**src/rtl/alu_shift_seq_if.sv**
```systemverilog
// alu_shift_seq_if
// Groups the operation request and completion signals of alu_shift_seq.
//   master modport (requester): drives start/op/amount/carry_in/data_in,
//                               observes busy/done/result/carry_out.
//   slave modport  (shifter)  : the reverse.
// Parameters WIDTH/AMT_W must match the alu_shift_seq instance.
interface alu_shift_seq_if #(
  parameter int WIDTH = 8,
  parameter int AMT_W = $clog2(WIDTH + 1)
);
  logic             start;
  logic [2:0]       op;
  logic [AMT_W-1:0] amount;
  logic             carry_in;
  logic [WIDTH-1:0] data_in;
  logic             busy;
  logic             done;
  logic [WIDTH-1:0] result;
  logic             carry_out;

  modport master (
    output start, op, amount, carry_in, data_in,
    input  busy, done, result, carry_out
  );

  modport slave (
    input  start, op, amount, carry_in, data_in,
    output busy, done, result, carry_out
  );
endinterface

```
**src/rtl/alu_shift_seq.sv**
```systemverilog
// alu_shift_seq
// Multi-bit shift/rotate/zero unit for the ALU operand path. The default
// build steps one bit per clock (start/busy/done handshake); defining the
// macro SHIFT_FAST_EN replaces the stepping with a combinational barrel
// shifter that completes on the accepting edge, with identical results.
// Ports:
//   clk - system clock, rising edge
//   rst - asynchronous active-high reset
//   bus - alu_shift_seq_if.slave: start, op[2:0], amount[AMT_W-1:0],
//         carry_in, data_in[WIDTH-1:0] in; busy, done, result[WIDTH-1:0],
//         carry_out out
// op: 0 PASS, 1 SHL, 2 SHR, 3 ZERO, 4 ROL, 5 ROR, 6 ASR, 7 PASS
module alu_shift_seq #(
  parameter int WIDTH = 8,
  parameter int AMT_W = $clog2(WIDTH + 1)
) (
  input logic           clk,
  input logic           rst,
  alu_shift_seq_if.slave bus
);

  localparam logic [1:0] S_IDLE  = 2'd0;
  localparam logic [1:0] S_SHIFT = 2'd1;
  localparam logic [1:0] S_DONE  = 2'd2;

  localparam logic [2:0] OP_PASS = 3'd0;
  localparam logic [2:0] OP_SHL  = 3'd1;
  localparam logic [2:0] OP_SHR  = 3'd2;
  localparam logic [2:0] OP_ZERO = 3'd3;
  localparam logic [2:0] OP_ROL  = 3'd4;
  localparam logic [2:0] OP_ROR  = 3'd5;
  localparam logic [2:0] OP_ASR  = 3'd6;
  localparam logic [2:0] OP_RSV  = 3'd7;

  // One bit-step; returns {carry, value}. SHL/SHR refill from the latched
  // carry_in on every step, not from the previous step's carry.
  function automatic logic [WIDTH:0] step_f(input logic [WIDTH-1:0] v,
                                            input logic [2:0]       o,
                                            input logic             ci);
    logic [WIDTH:0] r;
    case (o)
      OP_SHL:  r = {v[WIDTH-1], v[WIDTH-2:0], ci};
      OP_SHR:  r = {v[0], ci, v[WIDTH-1:1]};
      OP_ROL:  r = {v[WIDTH-1], v[WIDTH-2:0], v[WIDTH-1]};
      OP_ROR:  r = {v[0], v[0], v[WIDTH-1:1]};
      OP_ASR:  r = {v[0], v[WIDTH-1], v[WIDTH-1:1]};
      default: r = {1'b0, v};
    endcase
    return r;
  endfunction

`ifdef SHIFT_FAST_EN
  // Unrolled chain of single steps so fast results match iterative ones bit
  // for bit, including the carry from the final step.
  function automatic logic [WIDTH:0] barrel_f(input logic [WIDTH-1:0] v,
                                              input logic [2:0]       o,
                                              input logic             ci,
                                              input logic [AMT_W-1:0] n);
    logic [WIDTH:0] r;
    r = {1'b0, v};
    for (int i = 0; i < WIDTH; i++) begin
      if (i < int'(n)) r = step_f(r[WIDTH-1:0], o, ci);
    end
    return r;
  endfunction
`endif

  logic [1:0]       state_q,  state_d;
  logic [AMT_W-1:0] cnt_q,    cnt_d;
  logic [WIDTH-1:0] work_q,   work_d;
  logic [2:0]       op_q,     op_d;
  logic             cin_q,    cin_d;
  logic [WIDTH-1:0] result_q, result_d;
  logic             carry_q,  carry_d;

  logic [AMT_W-1:0] amt_clamp;
  logic             imm;
  logic [WIDTH:0]   step_v;

  always_comb begin
    amt_clamp = (bus.amount > AMT_W'(WIDTH)) ? AMT_W'(WIDTH) : bus.amount;
    // PASS/ZERO/reserved and zero-distance shifts finish on the accepting edge
    imm = (amt_clamp == '0) || (bus.op == OP_PASS) || (bus.op == OP_ZERO) ||
          (bus.op == OP_RSV);
  end

  always_comb begin
    state_d  = state_q;
    cnt_d    = cnt_q;
    work_d   = work_q;
    op_d     = op_q;
    cin_d    = cin_q;
    result_d = result_q;
    carry_d  = carry_q;
    step_v   = step_f(work_q, op_q, cin_q);

    if (state_q == S_SHIFT) begin
      work_d = step_v[WIDTH-1:0];
      cnt_d  = cnt_q - AMT_W'(1);
      if (cnt_q == AMT_W'(1)) begin
        result_d = step_v[WIDTH-1:0];
        carry_d  = step_v[WIDTH];
        state_d  = S_DONE;
      end
    end else if (bus.start) begin
      work_d = bus.data_in;
      op_d   = bus.op;
      cin_d  = bus.carry_in;
      cnt_d  = amt_clamp;
      if (imm) begin
        result_d = (bus.op == OP_ZERO) ? '0 : bus.data_in;
        carry_d  = 1'b0;
        state_d  = S_DONE;
      end else begin
`ifdef SHIFT_FAST_EN
        {carry_d, result_d} = barrel_f(bus.data_in, bus.op, bus.carry_in,
                                       amt_clamp);
        state_d = S_DONE;
`else
        state_d = S_SHIFT;
`endif
      end
    end else begin
      state_d = S_IDLE;
    end
  end

  always_ff @(posedge clk or posedge rst) begin
    if (rst) begin
      state_q  <= S_IDLE;
      cnt_q    <= '0;
      work_q   <= '0;
      op_q     <= '0;
      cin_q    <= 1'b0;
      result_q <= '0;
      carry_q  <= 1'b0;
    end else begin
      state_q  <= state_d;
      cnt_q    <= cnt_d;
      work_q   <= work_d;
      op_q     <= op_d;
      cin_q    <= cin_d;
      result_q <= result_d;
      carry_q  <= carry_d;
    end
  end

`ifdef SHIFT_FAST_EN
  assign bus.busy = 1'b0;
`else
  assign bus.busy = (state_q == S_SHIFT);
`endif
  assign bus.done      = (state_q == S_DONE);
  assign bus.result    = result_q;
  assign bus.carry_out = carry_q;

endmodule

```
**src/flat_wrapper.sv**
```systemverilog
// flat-port wrapper written by rule: the top's interface ports become plain ports
module alu_shift_seq_flat 
#(
  parameter int WIDTH = 8,
  parameter int AMT_W = $clog2(WIDTH + 1)
)
  (clk, rst, bus_start, bus_op, bus_amount, bus_carry_in, bus_data_in, bus_busy, bus_done, bus_result, bus_carry_out);
  alu_shift_seq_if #(.WIDTH(WIDTH), .AMT_W(AMT_W)) bus_i ();
  input logic clk;
  input logic rst;
  input wire logic [$bits(bus_i.start)-1:0] bus_start;
  input wire logic [$bits(bus_i.op)-1:0] bus_op;
  input wire logic [$bits(bus_i.amount)-1:0] bus_amount;
  input wire logic [$bits(bus_i.carry_in)-1:0] bus_carry_in;
  input wire logic [$bits(bus_i.data_in)-1:0] bus_data_in;
  output wire logic [$bits(bus_i.busy)-1:0] bus_busy;
  output wire logic [$bits(bus_i.done)-1:0] bus_done;
  output wire logic [$bits(bus_i.result)-1:0] bus_result;
  output wire logic [$bits(bus_i.carry_out)-1:0] bus_carry_out;
  assign bus_i.start = bus_start;
  assign bus_i.op = bus_op;
  assign bus_i.amount = bus_amount;
  assign bus_i.carry_in = bus_carry_in;
  assign bus_i.data_in = bus_data_in;
  assign bus_busy = bus_i.busy;
  assign bus_done = bus_i.done;
  assign bus_result = bus_i.result;
  assign bus_carry_out = bus_i.carry_out;
  alu_shift_seq #(.WIDTH(WIDTH), .AMT_W(AMT_W)) u_core (.clk(clk), .rst(rst), .bus(bus_i));
endmodule
```
**config.mk**
```make
export PLATFORM = asap7
export DESIGN_NAME = alu_shift_seq_flat
export DESIGN_NICKNAME = d
export VERILOG_FILES = /design/src/rtl/alu_shift_seq_if.sv /design/src/rtl/alu_shift_seq.sv /design/src/flat_wrapper.sv
export SDC_FILE = /design/constraint.sdc
export NUM_CORES = 1
export LEC_CHECK = 0
export ABC_AREA = 1
export BUFFER_PORTS_ARGS = -buffer_cell BUFx2_ASAP7_75t_R
export CAP_MARGIN = 5
export CORE_MARGIN = 1.5
export CORE_UTILIZATION = 50
export CORNER = BC
export DETAILED_ROUTE_END_ITERATION = 12
export PLACE_DENSITY = 0.86
export REMOVE_ABC_BUFFERS = 1
export SYNTH_ARGS = -nofsm -noshare
export SYNTH_HDL_FRONTEND = slang
export SYNTH_SLANG_ARGS = --single-unit
```
**constraint.sdc**
```tcl
# times in ps, capacitances in fF
create_clock -name clk -period 190 [get_ports clk]
set_input_delay 28.5 -clock clk [delete_from_list [all_inputs] [get_ports clk]]
set_output_delay 28.5 -clock clk [all_outputs]
set_load 5 [all_outputs]
```
==> run_results.csv, run 1 <==
group,metric,value,unit
global_route,grt_pass1_vias,2044,
place,dp_hpwl,453.5,µm
pwr,p_leak,18.55,nW
timing,setup_tns,0,ps
die,fp-row-count,28,
setup_path,crit_path_end,"u_core.bus.result[3]$_DFFE_PP0P_",
final_layout,fillers,300,
drt,m2Wirelength,228,µm
logic_synthesis,ys_warn_count,1,
clock_tree,cts_tree,"done",
place,portBuffers,29,
global_route,grt_pass1_wl,945,µm
drt,final_antenna_net_count,0,
clock_tree,cts_root_buf,"BUFx2",
timing,skew,4.570,ps
clock_tree,cts_max_level,1,
logic_synthesis,synth_top_area_cell,"DFFASRHQNx1",
final_layout,drive_gt1_frac,0.2706,
logic_synthesis,avgSynthCellArea,0.1315,µm²
timing,worstMarginPinSlew,68.26,ps
final_layout,syn_to_final_growth,23.99,%
setup_path,timing.rr.start,"u_core.op_q[1]$_DFFE_PP0P_",
global_route,groute.usage.overall,0.06389,
global_route,grt_max_degree,28,
logic_synthesis,seq_area_frac_synth,0.3458,
place,dpl_cell_area,35.23,µm²
final_layout,final_util,0.6330,
timing,rsz0062_at_grt,"false",
setup_path,startpoint,"u_core.op_q[1]$_DFFE_PP0P_",
setup_path,critPathRequiredTime,216,ps
drt,firstDrtPassIters,2,
die,io_pins,30,
logic_synthesis,synth_cell_types,24,
drt,drt_wl_total,584,µm
logic_synthesis,syn-instance-count,225,
die,design.core.area,57.97,µm²
die,dieWidth,10.69,µm
setup_path,criticalPathCategory,"reg2reg",
setup_path,end_kind,"register",
timing,relSlewSlack,0.7867,
drt,wl_per_cell,1.627,µm
timing,slew_viol_final,0,
timing,setup_viol_count_final,0,
clock_tree,cts_buffers,3,
clock_tree,clkLatencyLatePin,39,ps
logic_synthesis,synth.top_cell.area_share,0.3458,
logic_synthesis,ys_top_cells_by_area,"DFFASRHQNx1 35%, OAI21x1 11%, AOI21x1 9.9%, NAND2x1 7.1%, NOR3x1 5.4%",
logic_synthesis,syn_area,29.60,µm²
setup_path,crit-reg2reg-capture,"u_core.bus.result[3]$_DFFE_PP0P_",
final_layout,fin_area,36.70,µm²
clock_tree,clk_path_buf_depth,2,
final_layout,multi_input_area,17.19,µm²
timing,post-route-period-util,0.9673,
pwr,vdd_ir_drop_max,0.01150,V
setup_path,cp.arrival,210,ps
timing,fmax,5.441,GHz
job,cap_viol_max_count,0,
worst_hold_path,hp-class,"in2reg",
clock_tree,clkSinkCount,27,
drt,drc,0,
drt,dr_wl_m4,53,µm
setup_path,crit_path_start_kind,"register",
die,initial_utilization,0.5106,
final_layout,layout_commonest_cell,"BUFx2",
drt,drt_iter0_markers,35,
setup_path,cp_max_fo,5,
die,die-area,114.3,µm²
timing,fin_crit,183.8,ps
pwr,power.density,50820,nW/µm²
final_layout,diodes,0,
place,place.gp.congestion,0.5288,
setup_path,rr_worst_depth,7,
drt,wl_m3,289,µm
final_layout,fin_nets,323,
outcome,status,"finished, final reports clean",
die,die_h,10.69,µm
global_route,grt-ovfl-total,0,
timing,hold_violations,0,
drt,via_per_inst,6.301,
drt,vias,2262,
logic_synthesis,ys_ff_latch,27,
clock_tree,clk_pin_slew,35,ps
final_layout,final_cell_mix,"35 x BUFx2, 29 x INVx1, 28 x OAI21x1, 27 x DFFASRHQNx1, 27 x TIEHIx1",
setup_path,regToRegSetupSlack,6,ps
final_layout,regArea,10.24,µm²
worst_hold_path,hold_depth,3,
-- state kept, by name, summed over array words and instances (netlist names) --
| name | cells |
|---|---|
| u_core.op_q | 3 |
| u_core.state_q | 2 |
| u_core.work_q | 8 |
| u_core.bus.carry_out | 1 |
| u_core.cnt_q | 4 |
| u_core.bus.result | 8 |
| u_core.cin_q | 1 |
-- cells by family (layout without fill, tap and decap cells) --
| logic type | Yosys count | count (layout) | share of synthesized area |
|---|---|---|---|
| flops | 27 | 27 | 0.3458 |
| compound gates | 74 | 74 | 0.2857 |
| other cells | 1 | 27 | 0.001478 |
| buf+inv | 40 | 92 | 0.07192 |
| xor+xnor | 2 | 2 | 0.01084 |
| simple gates | 81 | 81 | 0.2842 |
-- per-layer routing --
layer | vias up | part of all wire | global-route usage
M1 | 873 | - | -
M2 | 1243 | 0.39 | 0.1497
M3 | 132 | 0.49 | 0.1278
M4 | 14 | 0.091 | 0.01865
M5 | 0 | 0.021 | 0.01300
M6 | 0 | 0 | 0
M7 | - | 0 | 0
-- area by class of cell --
class / instances / area share
Multi-Input combinational cell: 157 / 0.4684
Sequential cell: 27 / 0.2789
Timing Repair Buffer: 55 / 0.1216
Tap cell: 56 / 0.04450
Inverter: 33 / 0.04211
Tie cell: 27 / 0.03218
Clock buffer: 4 / 0.01232
-- stage by stage --
step	power, mW	worst slack (ps)	instances	hold slack, ps
2_1_floorplan	1.483	-31.39	244	30.53
3_3_place_gp	1.690	13.73	343	38.13
3_5_place_dp	1.704	11.72	343	39.06
4_1_cts	1.846	0.03260	353	1.790
5_1_grt	1.934	0.5457	359	1.217
6_report	1.865	6.206	359	1.861
-- worst min path at each step --
stage                                     start                                to
2_1_floorplan                    bus_data_in[2]      u_core.work_q[2]$_DFFE_PP0P_
3_3_place_gp   u_core.bus.carry_out$_DFFE_PP0P_  u_core.bus.carry_out$_DFFE_PP0P_
3_5_place_dp   u_core.bus.carry_out$_DFFE_PP0P_  u_core.bus.carry_out$_DFFE_PP0P_
4_1_cts                          bus_data_in[6]      u_core.work_q[6]$_DFFE_PP0P_
5_1_grt                          bus_data_in[6]      u_core.work_q[6]$_DFFE_PP0P_
6_report                         bus_data_in[6]      u_core.work_q[6]$_DFFE_PP0P_
-- critical path, cell delays in order (launching register included) --
cell         delay (ps)
DFFASRHQNx1          61
INVx1                25
NOR3x1               20
BUFx3                21
OAI21x1               9
NAND2x1              12
OAI21x1              11
AOI21x1              10
-- power by group --
| part | total [mW] | switching, mW | internal [mW] |
|---|---|---|---|
| Clock | 0.124 | 0.0666 | 0.0576 |
| Sequential | 0.460 | 0.0864 | 0.373 |
| Combinational | 1.28 | 0.785 | 0.496 |
-- cell usage after synthesis --
| cell type | count |
|---|---|
| AOI22x1 | 3 |
| INVx5 | 1 |
| BUFx6f | 1 |
| INVx2 | 2 |
| OA21x2 | 7 |
| XOR2x2 | 1 |
| BUFx2 | 5 |
| INVx1 | 30 |
| AND3x1 | 16 |
| NAND2x2 | 4 |
| AOI21x1 | 25 |
| NAND2x1 | 24 |
| NAND3x1 | 5 |
| OAI21x1 | 28 |
| AO22x1 | 1 |
| DFFASRHQNx1 | 27 |
| NOR2x1 | 18 |
| BUFx3 | 1 |
| AO21x1 | 8 |
| OA22x2 | 2 |
| TIEHIx1 | 1 |
| XNOR2x2 | 1 |
| AND2x2 | 4 |
| NOR3x1 | 10 |
-- what timing repair did --
item,4_1_cts,5_1_grt
resized for setup,1,1
hold buffers,4,0
setup buffers,2,6
pin swaps,1,1
endpoints found under the hold margin,4,0
endpoints found under the setup margin,1,9
gates cloned,0,0
No activity file was read; power rests on OpenSTA's default activity.
==> run 2: changes to the inputs <==
BUFFER_PORTS_ARGS = unset   (was -buffer_cell BUFx2_ASAP7_75t_R)
CORE_MARGIN = 1   (was 1.5)
CORE_UTILIZATION = 57   (was 50)
DONT_BUFFER_PORTS = 1   (was unset)
PLACE_DENSITY = 0.89   (was 0.86)
==> run_results.csv, run 2 (synthesis results as in run 1) <==
group,metric,value,unit
outcome,status,"finished, final reports clean",
drt,drt_wl_total,582,µm
place,portBuffers,0,
place,place.gp.congestion,0.5140,
timing,fin_crit,185.2,ps
pwr,design_power_total,1.829,mW
global_route,grt_pass1_wl,933,µm
global_route,use_m2,0.1897,
die,design.core.area,50.04,µm²
final_layout,layout_commonest_cell,"INVx1",
timing,fmax,5.401,GHz
setup_path,crit-reg2reg-capture,"u_core.bus.carry_out$_DFFE_PP0P_",
drt,dr_wl_m4,72,µm
final_layout,syn_to_final_growth,20.54,%
final_layout,final_util,0.7130,
timing,worstMarginPinSlew,67.72,ps
pwr,power.density,51260,nW/µm²
setup_path,cp_max_fo,8,
final_layout,fin_area,35.68,µm²
final_layout,final_cell_mix,"29 x INVx1, 28 x OAI21x1, 27 x DFFASRHQNx1, 27 x TIEHIx1",
worst_hold_path,min_from,"bus_data_in[3]",
drt,drt_iter0_markers,19,
timing,relSlewSlack,0.7884,
setup_path,regToRegSetupSlack,5,ps
drt,via_per_inst,6.455,
global_route,grt-ovfl-total,0,
setup_path,end_kind,"register",
timing,setup_viol_count_final,0,
final_layout,regArea,10.24,µm²
pwr,p_leak,17.94,nW
clock_tree,cts_max_level,1,
drt,m2Wirelength,192,µm
timing,skew,5.113,ps
final_layout,fillers,261,
timing,post-route-period-util,0.9746,
die,fp-row-count,26,
setup_path,slowest_stage,"DFFASRHQNx1",
timing,setup_tns,0,ps
drt,drc,0,
die,die_h,9.205,µm
setup_path,rr_worst_depth,7,
drt,final_antenna_net_count,0,
timing,slew_viol_final,0,
setup_path,criticalPathCategory,"reg2reg",
setup_path,timing.rr.start,"u_core.state_q[1]$_DFFE_PP0P_",
place,dpl_cell_area,33.08,µm²
timing,hold_violations,0,
global_route,m4_usage,0.02615,
die,io_pins,30,
global_route,groute.usage.overall,0.08502,
worst_hold_path,hp-class,"in2reg",
clock_tree,clkSinkCount,27,
global_route,top_usage_layer,"M2",
clock_tree,cts_tree,"done",
final_layout,multi_input_area,17.19,µm²
clock_tree,clk_pin_slew,36,ps
drt,firstDrtPassIters,4,
final_layout,fin_nets,311,
drt,wl_per_cell,1.697,µm
die,initial_utilization,0.5915,
setup_path,critPathRequiredTime,217,ps
die,die-area,84.73,µm²
drt,vias,2214,
worst_hold_path,hold_depth,3,
final_layout,drive_gt1_frac,0.2405,
pwr,vdd_ir_drop_max,0.01064,V
job,cap_viol_max_count,0,
global_route,grt_pass1_vias,1983,
clock_tree,clk_path_buf_depth,2,
setup_path,crit_top_cell,"NAND2x2",
clock_tree,clkLatencyLatePin,40,ps
drt,wl_m3,300,µm
global_route,grt_max_degree,28,
final_layout,diodes,0,
worst_hold_path,worstHoldEndpoint,"u_core.work_q[3]$_DFFE_PP0P_",
place,dp_hpwl,437,µm
timing,hold_ws,1.277,ps
setup_path,crit_path_start_kind,"register",
clock_tree,cts_root_buf,"BUFx2",
setup_path,path_cells,"NAND2x2 > NAND2x2 > INVx5 > OAI21x1 > NAND2x2 > NAND2x1 > OAI21x1",
setup_path,cp.arrival,212,ps
global_route,use_m3,0.1749,
setup_path,crit_path_max_incr_delay,54,ps
die,dieWidth,9.205,µm
clock_tree,cts_buffers,3,
## run 2: final cells by class
class,instances,area share
repair buffers,43,0.09971
flip-flops and latches,27,0.2869
clock buffers,4,0.01267
multi-input cells,157,0.4818
tie cells,27,0.03310
well taps,52,0.04250
inverters,33,0.04332
## run 2: worst max path at each step
stage | slack (ps) | cells past startpoint | startpoint | end
2_1_floorplan | -31 | 7 | u_core.state_q[1]$_DFFE_PP0P_ | u_core.bus.carry_out$_DFFE_PP0P_
3_3_place_gp | 8 | 7 | u_core.state_q[1]$_DFFE_PP0P_ | u_core.bus.carry_out$_DFFE_PP0P_
3_5_place_dp | 4 | 7 | u_core.state_q[1]$_DFFE_PP0P_ | u_core.bus.carry_out$_DFFE_PP0P_
4_1_cts | 0.5 | 7 | u_core.state_q[1]$_DFFE_PP0P_ | u_core.bus.carry_out$_DFFE_PP0P_
5_1_grt | -2 | 7 | u_core.state_q[1]$_DFFE_PP0P_ | u_core.bus.carry_out$_DFFE_PP0P_
6_report | 5 | 7 | u_core.state_q[1]$_DFFE_PP0P_ | u_core.bus.carry_out$_DFFE_PP0P_
## run 2: per-layer routing
layer | share of wire | vias to the layer above
M3 | 0.52 | 159
M2 | 0.33 | 1188
M7 | 0 | -
M4 | 0.12 | 18
M1 | - | 849
M6 | 0 | 0
M5 | 0.027 | 0
## run 2: what timing repair did
| action | 4_1_cts | 5_1_grt |
|---|---|---|
| resized for setup | 0 | 1 |
| setup endpoints to repair | 0 | 6 |
| setup buffers | 0 | 6 |
| hold buffers | 18 | 4 |
| hold endpoints to repair | 47 | 5 |
## run 2: metrics by stage
stage	worst slack (ps)	instances
floorplan	-31.39	244
finish	4.834	343
global route	-1.687	343
detailed placement	3.607	311
CTS	0.4971	333
global placement	7.616	311
## run 2: critical path, delay by kind of cell (launching register included)
family,cells,cell delay [ps]
AND/OR/NAND/NOR,4,71
flip-flops,1,54
buffers and inverters,1,14
AO/OA/AOI/OAI,2,32
## run 2: where the power goes
part | switching (mW) | total (mW) | internal (mW)
Clock | 0.0672 | 0.125 | 0.0577
Sequential | 0.0842 | 0.458 | 0.373
Combinational | 0.778 | 1.25 | 0.469
Total | 0.929 | 1.83 | 0.900
==> run 3: changes to the inputs <==
REMOVE_ABC_BUFFERS = unset   (was 1)
==> run_results.csv, run 3 (synthesis results as in run 1) <==
group,metric,value,unit
outcome,status,"finished, final reports clean",
drt,drt_iter0_markers,27,
die,io_pins,30,
final_layout,drive_gt1_frac,0.2691,
global_route,grt_max_degree,17,
final_layout,layout_commonest_cell,"BUFx2",
timing,slew_viol_final,0,
drt,drc,0,
global_route,use_m2,0.1829,
timing,rsz0062_at_grt,"false",
final_layout,syn_to_final_growth,22.86,%
setup_path,cp_max_fo,6,
die,die_h,9.205,µm
job,cap_viol_max_count,0,
die,dieWidth,9.205,µm
place,place.gp.congestion,0.5484,
drt,drt_wl_total,598,µm
timing,post-route-period-util,0.9703,
timing,fin_crit,184.4,ps
global_route,m4_usage,0.02615,
timing,hold_ws,1.944,ps
pwr,power.density,51590,nW/µm²
global_route,top_usage_layer,"M3",
place,portBuffers,0,
clock_tree,cts_tree,"done",
setup_path,critPathRequiredTime,162,ps
global_route,groute.usage.overall,0.08714,
timing,skew,3.492,ps
die,design.core.area,50.04,µm²
global_route,grt-ovfl-total,0,
pwr,pwr-share-seq,0.249,
place,dp_hpwl,445.8,µm
global_route,grt_pass1_vias,2072,
final_layout,diodes,0,
clock_tree,clk_pin_slew,36,ps
drt,dr_wl_m4,78,µm
setup_path,slowest_stage,"DFFASRHQNx1",
timing,worstMarginPinSlew,81.56,ps
pwr,p_sw_frac,0.5094,
drt,m2Wirelength,176,µm
clock_tree,cts_buffers,3,
clock_tree,cts_max_level,1,
die,die-area,84.73,µm²
timing,setup_tns,0,ps
clock_tree,clkSinkCount,27,
final_layout,fin_nets,321,
drt,wl_per_cell,1.694,µm
timing,hold_violations,0,
final_layout,final_cell_mix,"33 x BUFx2, 28 x INVx1, 28 x OAI21x1, 27 x DFFASRHQNx1, 27 x TIEHIx1",
pwr,design_power_total,1.876,mW
setup_path,crit_path_max_incr_delay,56,ps
drt,final_antenna_net_count,0,
pwr,switchingPower,0.9558,mW
timing,fmax,5.424,GHz
drt,firstDrtPassIters,2,
setup_path,crit_path_start_kind,"register",
global_route,use_m3,0.1910,
drt,vias,2311,
setup_path,path_cells,"NAND2x2 > BUFx6f > INVx2 > BUFx4f",
die,fp-row-count,26,
timing,relSlewSlack,0.7451,
pwr,intPower,0.9203,mW
global_route,grt_pass1_wl,961,µm
pwr,vdd_ir_drop_max,0.009864,V
pwr,clkPwrFrac,0.052,
clock_tree,clk_path_buf_depth,2,
pwr,p_leak,18.14,nW
timing,setup_viol_count_final,0,
drt,wl_m3,328,µm
pwr,p_comb_frac,0.699,
die,initial_utilization,0.5915,
setup_path,criticalPathCategory,"reg2out",
drt,via_per_inst,6.547,
setup_path,end_kind,"output port",
clock_tree,clkLatencyLatePin,40,ps
clock_tree,cts_root_buf,"BUFx2",
setup_path,cp.arrival,156,ps
worst_hold_path,hp-class,"in2reg",
## run 3: changes by cell type in the layout (fill, tap and decap cells not counted), sizes merged
cell,before,now
BUF,47,56
INV,33,34
## run 3: area by class of cell
| cell class | instances | area (µm²) |
|---|---|---|
| Clock buffer | 3 | 0.2187 |
| Clock inverter | 1 | 0.08748 |
| Fill cell | 234 | 13.68 |
| Inverter | 33 | 1.560 |
| Multi-Input combinational cell | 157 | 17.19 |
| Sequential cell | 27 | 10.24 |
| Tap cell | 52 | 1.516 |
| Tie cell | 27 | 1.181 |
| Timing Repair Buffer | 53 | 4.374 |
## run 3: power groups by stage
stage                     Sequential (mW)  Combinational [mW]  Clock [mW]
after floorplan                     0.458                1.06           0
after global placement              0.473                1.16           0
after detailed placement            0.476                1.17           0
after CTS                           0.470                1.24      0.0976
after global routing                0.475                1.36       0.103
final                               0.467                1.31      0.0973
## run 3: final timing paths
path / from / to / slack [ps] / depth (start not counted)
worst max register to register: u_core.state_q[0]$_DFFE_PP0P_ / u_core.bus.result[3]$_DFFE_PP0P_ / 6 / 9
worst min register to register: u_core.bus.carry_out$_DFFE_PP0P_ / u_core.bus.carry_out$_DFFE_PP0P_ / 40 / 1
max in group asynchronous: rst / u_core.cin_q$_DFFE_PP0P_ / 122 / 4
min in group asynchronous: rst / u_core.bus.result[6]$_DFFE_PP0P_ / 12 / 3
worst min-delay path: bus_data_in[6] / u_core.work_q[6]$_DFFE_PP0P_ / 2 / 3
worst max-delay path: u_core.state_q[1]$_DFFE_PP0P_ / bus_busy / 6 / 4
## run 3: metal layers
layer	up-vias	share of wire
M1	869	-
M2	1242	0.29
M3	183	0.55
M4	17	0.13
M5	0	0.023
M6	0	0
M7	-	0
## run 3: worst max-delay path, delay by kind of cell (launching register included)
| kind | cells | cell delay (ps) |
|---|---|---|
| buffers and inverters | 3 | 43 |
| and+or+nand+nor | 1 | 16 |
| DFF | 1 | 56 |
## run 3: stage by stage
step	instances	cell area [µm²]	setup WS [ps]	utilization
floorplan	251	30.75	1.564	-
global placement	309	32.81	13.62	0.6556
detailed placement	309	32.81	12.97	0.6556
CTS	343	35.36	0.08747	0.7066
global route	353	36.36	0.1191	0.7267
finish	353	36.36	5.634	0.7267
## run 3: repair_timing
action | in CTS | in global routing
hold buffers | 29 | 1
setup buffers | 1 | 9
pin swaps | 1 | 2
gates resized for setup | 2 | 5
setup endpoints to repair | 1 | 11
hold endpoints to repair | 38 | 1
